--- config.mk ---
export PLATFORM = asap7
export DESIGN_NAME = id_ex_stage
export DESIGN_NICKNAME = d
export VERILOG_FILES = /design/src/rtl/id_ex_pkg.sv /design/src/rtl/id_ex_hazard_detect.sv /design/src/rtl/id_ex_stage.sv
export SDC_FILE = /design/constraint.sdc
export NUM_CORES = 1
export LEC_CHECK = 0
export BUFFER_PORTS_ARGS = -buffer_cell BUFx2_ASAP7_75t_R
export CORE_MARGIN = 1
export CORE_UTILIZATION = 46
export CORNER = BC
export DETAILED_ROUTE_END_ITERATION = 16
export PLACE_DENSITY = 0.9
export SETUP_SLACK_MARGIN = 15.0
export SYNTH_ARGS = -nofsm -noshare
export SYNTH_HDL_FRONTEND = slang
export SYNTH_SLANG_ARGS = --single-unit
--- constraint.sdc ---
# times in ps, capacitances in fF
create_clock -name clk -period 220 [get_ports clk]
set_input_delay 11 -clock clk [delete_from_list [all_inputs] [get_ports clk]]
set_output_delay 11 -clock clk [all_outputs]
set_load 10 [all_outputs]
--- src/rtl/id_ex_pkg.sv ---
// Shared definitions for the ID/EX pipeline register: width defaults,
// control-word bit positions and a packed view of the control word.
package id_ex_pkg;

    localparam int unsigned DEF_DATA_W = 32;
    localparam int unsigned DEF_REG_W  = 5;
    localparam int unsigned DEF_CTRL_W = 10;

    localparam int unsigned CTRL_REG_WRITE  = 0;
    localparam int unsigned CTRL_MEM_READ   = 1;
    localparam int unsigned CTRL_MEM_WRITE  = 2;
    localparam int unsigned CTRL_MEM_TO_REG = 3;
    localparam int unsigned CTRL_ALU_SRC    = 4;
    localparam int unsigned CTRL_REG_DST    = 5;
    localparam int unsigned CTRL_BRANCH     = 6;
    localparam int unsigned CTRL_JUMP       = 7;
    localparam int unsigned CTRL_ALU_OP_LSB = 8;

    localparam int unsigned CNT_W   = 16;
    localparam logic [CNT_W-1:0] CNT_MAX = '1;

    typedef struct packed {
        logic [1:0] alu_op;
        logic       jump;
        logic       branch;
        logic       reg_dst;
        logic       alu_src;
        logic       mem_to_reg;
        logic       mem_write;
        logic       mem_read;
        logic       reg_write;
    } ctrl_word_t;

    function automatic logic [CNT_W-1:0] sat_inc(input logic [CNT_W-1:0] v);
        return (v == CNT_MAX) ? v : v + 1'b1;
    endfunction

endpackage

--- src/rtl/id_ex_hazard_detect.sv ---
// Load-use hazard detection: a load in EX whose destination feeds the
// instruction currently in decode. Purely combinational.
module id_ex_hazard_detect #(
    parameter int unsigned REG_W = 5
) (
    input  logic             id_valid_i,
    input  logic [REG_W-1:0] id_rs_i,
    input  logic [REG_W-1:0] id_rt_i,
    input  logic             ex_valid_i,
    input  logic             ex_mem_read_i,
    input  logic [REG_W-1:0] ex_rt_i,
    output logic             hazard_o
);

    logic rt_nonzero;
    logic rt_match;

    // Register $0 is hard-wired, so a load targeting it never creates a dependency.
    assign rt_nonzero = (ex_rt_i != '0);
    assign rt_match   = (ex_rt_i == id_rs_i) || (ex_rt_i == id_rt_i);
    assign hazard_o   = id_valid_i && ex_valid_i && ex_mem_read_i && rt_nonzero && rt_match;

endmodule

--- src/rtl/id_ex_stage.sv ---
// ID/EX pipeline register with flush, downstream stall, load-use bubble
// insertion and a saturating bubble counter.
module id_ex_stage
    import id_ex_pkg::*;
#(
    parameter int unsigned DATA_W = DEF_DATA_W,
    parameter int unsigned REG_W  = DEF_REG_W,
    parameter int unsigned CTRL_W = DEF_CTRL_W
) (
    input  logic              clk,
    input  logic              reset,
    input  logic              id_valid,
    input  logic [CTRL_W-1:0] id_ctrl,
    input  logic [REG_W-1:0]  id_rs,
    input  logic [REG_W-1:0]  id_rt,
    input  logic [REG_W-1:0]  id_rd,
    input  logic [DATA_W-1:0] id_data_a,
    input  logic [DATA_W-1:0] id_data_b,
    input  logic [DATA_W-1:0] id_imm,
    input  logic [5:0]        id_funct,
    input  logic [25:0]       id_jtarget,
    input  logic              ex_flush,
    input  logic              ex_stall,
    output logic              stall_if_id,
    output logic              ex_valid,
    output logic [CTRL_W-1:0] ex_ctrl,
    output logic [REG_W-1:0]  ex_rs,
    output logic [REG_W-1:0]  ex_rt,
    output logic [REG_W-1:0]  ex_rd,
    output logic [DATA_W-1:0] ex_data_a,
    output logic [DATA_W-1:0] ex_data_b,
    output logic [DATA_W-1:0] ex_imm,
    output logic [5:0]        ex_funct,
    output logic [25:0]       ex_jtarget,
    output logic [15:0]       bubble_count
);

    logic              valid_q,   valid_d;
    logic [CTRL_W-1:0] ctrl_q,    ctrl_d;
    logic [REG_W-1:0]  rs_q,      rs_d;
    logic [REG_W-1:0]  rt_q,      rt_d;
    logic [REG_W-1:0]  rd_q,      rd_d;
    logic [DATA_W-1:0] data_a_q,  data_a_d;
    logic [DATA_W-1:0] data_b_q,  data_b_d;
    logic [DATA_W-1:0] imm_q,     imm_d;
    logic [5:0]        funct_q,   funct_d;
    logic [25:0]       jtarget_q, jtarget_d;
    logic [CNT_W-1:0]  bubble_q,  bubble_d;
    logic              hazard;

    id_ex_hazard_detect #(
        .REG_W (REG_W)
    ) u_hazard (
        .id_valid_i    (id_valid),
        .id_rs_i       (id_rs),
        .id_rt_i       (id_rt),
        .ex_valid_i    (valid_q),
        .ex_mem_read_i (ctrl_q[CTRL_MEM_READ]),
        .ex_rt_i       (rt_q),
        .hazard_o      (hazard)
    );

    // A flush already squashes the decode slot, so it never needs to freeze fetch.
    assign stall_if_id = reset && !ex_flush && (ex_stall || hazard);

    always_comb begin
        valid_d   = valid_q;
        ctrl_d    = ctrl_q;
        rs_d      = rs_q;
        rt_d      = rt_q;
        rd_d      = rd_q;
        data_a_d  = data_a_q;
        data_b_d  = data_b_q;
        imm_d     = imm_q;
        funct_d   = funct_q;
        jtarget_d = jtarget_q;
        bubble_d  = bubble_q;
        if (ex_flush) begin
            valid_d = 1'b0;
            ctrl_d  = '0;
        end else if (ex_stall) begin
            // hold everything
        end else if (hazard) begin
            valid_d  = 1'b0;
            ctrl_d   = '0;
            bubble_d = sat_inc(bubble_q);
        end else begin
            valid_d   = id_valid;
            ctrl_d    = id_valid ? id_ctrl : '0;
            rs_d      = id_rs;
            rt_d      = id_rt;
            rd_d      = id_rd;
            data_a_d  = id_data_a;
            data_b_d  = id_data_b;
            imm_d     = id_imm;
            funct_d   = id_funct;
            jtarget_d = id_jtarget;
        end
    end

    always_ff @(posedge clk or negedge reset) begin
        if (!reset) begin
            valid_q   <= 1'b0;
            ctrl_q    <= '0;
            rs_q      <= '0;
            rt_q      <= '0;
            rd_q      <= '0;
            data_a_q  <= '0;
            data_b_q  <= '0;
            imm_q     <= '0;
            funct_q   <= '0;
            jtarget_q <= '0;
            bubble_q  <= '0;
        end else begin
            valid_q   <= valid_d;
            ctrl_q    <= ctrl_d;
            rs_q      <= rs_d;
            rt_q      <= rt_d;
            rd_q      <= rd_d;
            data_a_q  <= data_a_d;
            data_b_q  <= data_b_d;
            imm_q     <= imm_d;
            funct_q   <= funct_d;
            jtarget_q <= jtarget_d;
            bubble_q  <= bubble_d;
        end
    end

    assign ex_valid     = valid_q;
    assign ex_ctrl      = ctrl_q;
    assign ex_rs        = rs_q;
    assign ex_rt        = rt_q;
    assign ex_rd        = rd_q;
    assign ex_data_a    = data_a_q;
    assign ex_data_b    = data_b_q;
    assign ex_imm       = imm_q;
    assign ex_funct     = funct_q;
    assign ex_jtarget   = jtarget_q;
    assign bubble_count = bubble_q;

endmodule

Word-level counts from Yosys, hierarchy flattened
Cells that the tools add are included.
Widths: inputs -> output; s select.
{"block": "totals", "in_bits": 158, "ff_bits": 170}
{"block": "op_classes", "n_reduce_logical": 12, "muxes": 7, "n_bitwise": 4, "eq_ne": 4, "addsub": 1}
{"cell": "$mux 10", "n": 4}
{"cell": "$add 16x1->16 const B", "n": 1}
{"cell": "$eq 16x16->1 const B", "n": 1}
{"cell": "$eq 5x5->1", "n": 2}
{"cell": "$logic_and 1x1->1", "n": 6}
{"cell": "$reduce_bool 5->1", "n": 1}
{"cell": "$not 1->1", "n": 4}
{"cell": "$reduce_and 4->1", "n": 1}
{"cell": "$mux 1", "n": 3}
{"cell": "$reduce_and 3->1", "n": 1}
{"cell": "$logic_or 1x1->1", "n": 2}
{"cell": "$ne 2x2->1 const B", "n": 1}
{"cell": "$logic_not 1->1", "n": 1}

Logic depth before layout (Yosys ltp)
{"block": "logic_depth", "ltp_word": 7, "ltp_mapped": 7, "ltp_nobuf": 5}

Hierarchy
A second synthesis with hierarchy kept.
{"block": "hier_totals", "cells_unflattened": 746, "area_unflattened_um2": 109.540}
{"module": "id_ex_stage", "cells_per_inst": 731, "area_per_inst_um2": 107.323, "instances": 1, "seq_area_each_um2": 64.444}
{"module": "id_ex_hazard_detect", "cells_per_inst": 15, "area_per_inst_um2": 2.216, "instances": 1, "seq_area_each_um2": 0.000}

Least setup slack after synthesis
OpenSTA, ideal clock, no wires.
{"block": "synth_timing", "path_kind": "register to output", "start": "reg rt_q[4], in the netlist ex_rt[4]", "end": "out stall_if_id", "arrival_time_ps": 222.4, "stages_incl_launch_ff": 7, "path_slack_ps": -13.4, "cell_sequence": "DFFASRHQNx1 XNOR2x2 OR5x1 AOI21x1 BUFx3 BUFx3 OA211x2"}
{"block": "synth_between", "elab_chain_len": 5, "elab_cells_between_ends": 8, "classes_between": "eq/ne (2); reduce/logical (6)"}
{"item": "from (decl)", "line": "id_ex_stage.sv:41", "source": "logic [REG_W-1:0] rt_q, rt_d;"}
{"item": "from (signal assigned)", "line": "id_ex_stage.sv:118", "source": "rt_q <= rt_d;"}
{"item": "$eq 5x5->1 or $reduce_bool 5->1 (tied branches)", "line": "id_ex_hazard_detect.sv:20, id_ex_hazard_detect.sv:19"}
{"item": "$logic_or 1x1->1 or $logic_and 1x1->1 (tied branches)", "line": "id_ex_hazard_detect.sv:20, id_ex_hazard_detect.sv:21"}
{"item": "$logic_and 1x1->1 (*)", "line": "id_ex_hazard_detect.sv:21", "source": "assign hazard_o = id_valid_i && ex_valid_i && ex_mem_read_i && rt_nonzero && rt_match;"}
{"item": "$logic_or 1x1->1 (*)", "line": "id_ex_stage.sv:64", "source": "assign stall_if_id = reset && !ex_flush && (ex_stall || hazard);"}
{"item": "$logic_and 1x1->1 (*)", "line": "id_ex_stage.sv:64"}
{"item": "to (decl)", "line": "id_ex_stage.sv:24", "source": "output logic stall_if_id,"}
Mark *: on every way between the ends. The rest lies on a longest branch, timed or not.

Worst setup path in the final report
{"block": "layout_timing", "start": "reg rt_q[2], in the netlist ex_rt[2]", "end": "reg data_a_q[14], in the netlist ex_data_a[14]"}
{"block": "layout_between", "elab_chain_len": 5, "elab_cells_between_ends": 8, "classes_between": "eq/ne (2); bitwise (1); reduce/logical (5)"}
{"item": "$eq 5x5->1 or $reduce_bool 5->1 (tied branches)", "line": "id_ex_hazard_detect.sv:20, id_ex_hazard_detect.sv:19"}
{"item": "$logic_or 1x1->1 or $logic_and 1x1->1 (tied branches)", "line": "id_ex_hazard_detect.sv:20, id_ex_hazard_detect.sv:21"}
{"item": "$logic_and 1x1->1 (*)", "line": "id_ex_hazard_detect.sv:21"}
{"item": "$not 1->1 (no source line) (*)"}
{"item": "$reduce_and 3->1 (no source line) (*)"}
{"item": "to (signal assigned)", "line": "id_ex_stage.sv:120", "source": "data_a_q <= data_a_d;"}
{"item": "to (decl)", "line": "id_ex_stage.sv:43", "source": "logic [DATA_W-1:0] data_a_q, data_a_d;"}
Marked as above.
A chain may end at the register's enable or synchronous reset.

==> impl_metrics.tcl <==
set metrics [dict create \
    grt_pass1_vias 11200 \
    core_sq_um 248 \
    power.density_mw_per_mm2 18200 \
    routedWlPerCell_um 2.45 \
    syn_inst 778 \
    finalNetCount 1942 \
    placed_area_sq_um 149 \
    arrival_ps 315 \
    start_util 0.467 \
    worst_pin_slew_ps 231 \
    drv_slew 0 \
    h-tree-depth 4 \
    hold_viol 0 \
    grt_pass1_wl_um 6070 \
    timing.final.crit_share 1.21 \
    synthDistinctLibCells 27 \
    avgViaCountPerCell 6.72 \
    areaGrowthSynthToFinish_pct 73.7 \
    path_clk_slew_ps 16 \
    power.total_uw 3660 \
    fp.dieH_um 17.9 \
    drive_gt1_frac 0.603 \
    numCtsBuffers 17 \
    grt_max_degree 77 \
    crit_type "reg -> reg" \
    clk_latency_ps 65 \
    relSlewSlack 0.277 \
    cts_sinks 170 \
    fmax_mhz 3760 \
    fp.dieW_um 17.9 \
    dr.first_iter.drc_count 276 \
    cts_tree "built" \
    port_buffers 328 \
    antenna_cells 0 \
    fin_setup_tns_ps -4675 \
    dpl.hpwl_um 2160 \
    fill_cells 790 \
    die_area_sq_um 319 \
    start_kind "register" \
    totalWireLength_um 4690 \
    worst_setup_path_end_kind "register" \
    fin_area_sq_um 201 \
    ys_ff_latch 170 \
    finalClockSkew_ps 6.08 \
    grt-ovfl-total 0 \
    synth_warnings 1 \
    setup_violations 171 \
    synth_area_sq_um 116 \
    status "finished, violations left" \
    first_pass_iters 4 \
    top_level_ports 329 \
    ir_drop_v 0.00841 \
    violations "setup timing" \
    min_period_ps 266 \
    place_congestion 0.550 \
    ant_nets 0 \
    hp-class "in -> reg" \
    fp-row-count 58 \
    cts_max_path_buffers 2 \
    drv_cap 0 \
    leakage_uw 0.118 \
    rsz0062_at_grt "yes" \
    ys_seq_area_frac 0.557 \
    avgSynthCellArea_sq_um 0.149 \
    setup_slack_ps -46.1 \
    drc 0 \
    critical_path.max_fanout 8 \
    clockRootBuffer "BUFx4" \
    cp_data_required_time_ps 269 \
    track_usage 0.150 \
    num_vias 12900 \
]
## state kept, by name, indices dropped and copies added (netlist names), 5 cells and up
signal        cells
bubble_count     16
ex_ctrl          10
ex_imm           32
ex_data_b        32
ex_rs             5
ex_jtarget       26
ex_data_a        32
ex_funct          6
ex_rd             5
ex_rt             5
## where the power goes
group | switching (uW) | total [uW] | internal (uW) | leakage (uW)
Sequential | 54.4 | 1200 | 1140 | 0.0205
Combinational | 858 | 1380 | 525 | 0.0927
Clock | 536 | 1080 | 540 | 0.00479
Total | 1450 | 3660 | 2210 | 0.118
## layout by cell type, fill, tap and decap left out, drive strengths merged
| master | n |
|---|---|
| AOI21 | 2 |
| OR3 | 146 |
| TIEHI | 170 |
| AND5 | 5 |
| INV | 181 |
| OA21 | 144 |
| DFFASRHQN | 170 |
| AO21 | 11 |
| CKINVDC | 5 |
| OR2 | 4 |
| XNOR2 | 22 |
| AND3 | 1 |
| AO32 | 1 |
| BUF | 888 |
| OAI21 | 1 |
| OR5 | 11 |
| AND2 | 8 |
| NOR3 | 1 |
| AND4 | 11 |
| NOR2 | 4 |
| OR4 | 7 |
| NAND2 | 3 |
| OA211 | 1 |
## synthesized netlist by cell type (all sizes together)
cell type  number  area [sq um]
AOI21           2         0.233
AND4           11          1.12
OR3           146          12.8
XNOR2          22          3.53
AO32            1         0.117
OR5            11          1.28
OAI21           1         0.117
NOR2            4         0.350
NAND2           3         0.262
OA21          144          14.7
INV           174          7.61
AO21           11         0.977
OR2             4         0.350
OR4             7         0.714
AND3            1        0.0875
AND5            5         0.758
BUF            53          5.47
DFFASRHQN     170          64.4
TIEHI           1        0.0437
OA211           1         0.117
NOR3            1         0.160
AND2            5         0.496
## worst paths after layout
| kind | start | endpoint | slack (ps) | cells past startpoint |
|---|---|---|---|---|
| max reg2reg | ex_rt[2] | ex_data_a[14] | -46 | 11 |
| min | id_jtarget[22] | ex_jtarget[22] | 1 | 5 |
| min reg2reg | bubble_count[15] | bubble_count[15] | 40 | 1 |
| max in group asynchronous | reset | ex_imm[7] | 137 | 6 |
| min in group asynchronous | reset | ex_data_a[0] | 13 | 6 |
| max | ex_rt[2] | ex_data_a[14] | -46 | 11 |
## critical path, stage by stage (launching register included)
cell and delay, ps:
DFFASRHQNx1 54, XNOR2x2 29, OR5x1 38, AOI21x1 14
BUFx6f 15, BUFx3 12, BUFx6f 14, BUFx12f 15
BUFx6f 13, BUFx12f 12, OR3x1 13, OA21x2 17
## per-stage QoR
| stage | utilization | cells | setup slack, ps | hold slack, ps |
|---|---|---|---|---|
| floorplan | - | 947 | -5.84 | -5.90 |
| global placement | 0.602 | 1375 | -10.2 | 23.1 |
| detailed placement | 0.602 | 1375 | -15.0 | 23.6 |
| CTS | 0.759 | 1755 | -41.9 | -24.1 |
| global route | 0.811 | 1913 | -52.0 | -0.0581 |
| finish | 0.811 | 1913 | -46.1 | 0.958 |
## area by class of cell
cell class | count | area, sq um | area share
Timing Repair Buffer | 868 | 72.8 | 0.362
Sequential cell | 170 | 64.4 | 0.321
Multi-Input combinational cell | 383 | 38.9 | 0.194
Inverter | 174 | 7.61 | 0.0379
Tie cell | 170 | 7.44 | 0.0370
Clock buffer | 20 | 3.89 | 0.0194
Tap cell | 116 | 3.38 | 0.0168
Clock inverter | 12 | 2.43 | 0.0121
## kinds of logic after synthesis
family,Yosys count,synth area share
buffers and inverters,227,0.113
AND/OR/NAND/NOR,198,0.159
flip-flops,170,0.557
AO/OA/AOI/OAI,160,0.140
XOR/XNOR,22,0.0305
other,1,0.000378
## timing repair
item                       in CTS  in global routing
resized for setup             111                 20
pin swaps                      56                 87
hold endpoints to repair      187                136
setup buffers                  22                  7
cloned                         32                  3
setup endpoints to repair     171                171
hold buffers                  294                148
## routing by layer
metal	track usage	up-vias	wire length, um
M7	0	-	12
M5	0.0442	10	326
M2	0.305	6633	1210
M3	0.331	1546	2460
M6	0	6	4
M1	-	4357	-
M4	0.0536	311	677
(Power assumes the default switching activity.)
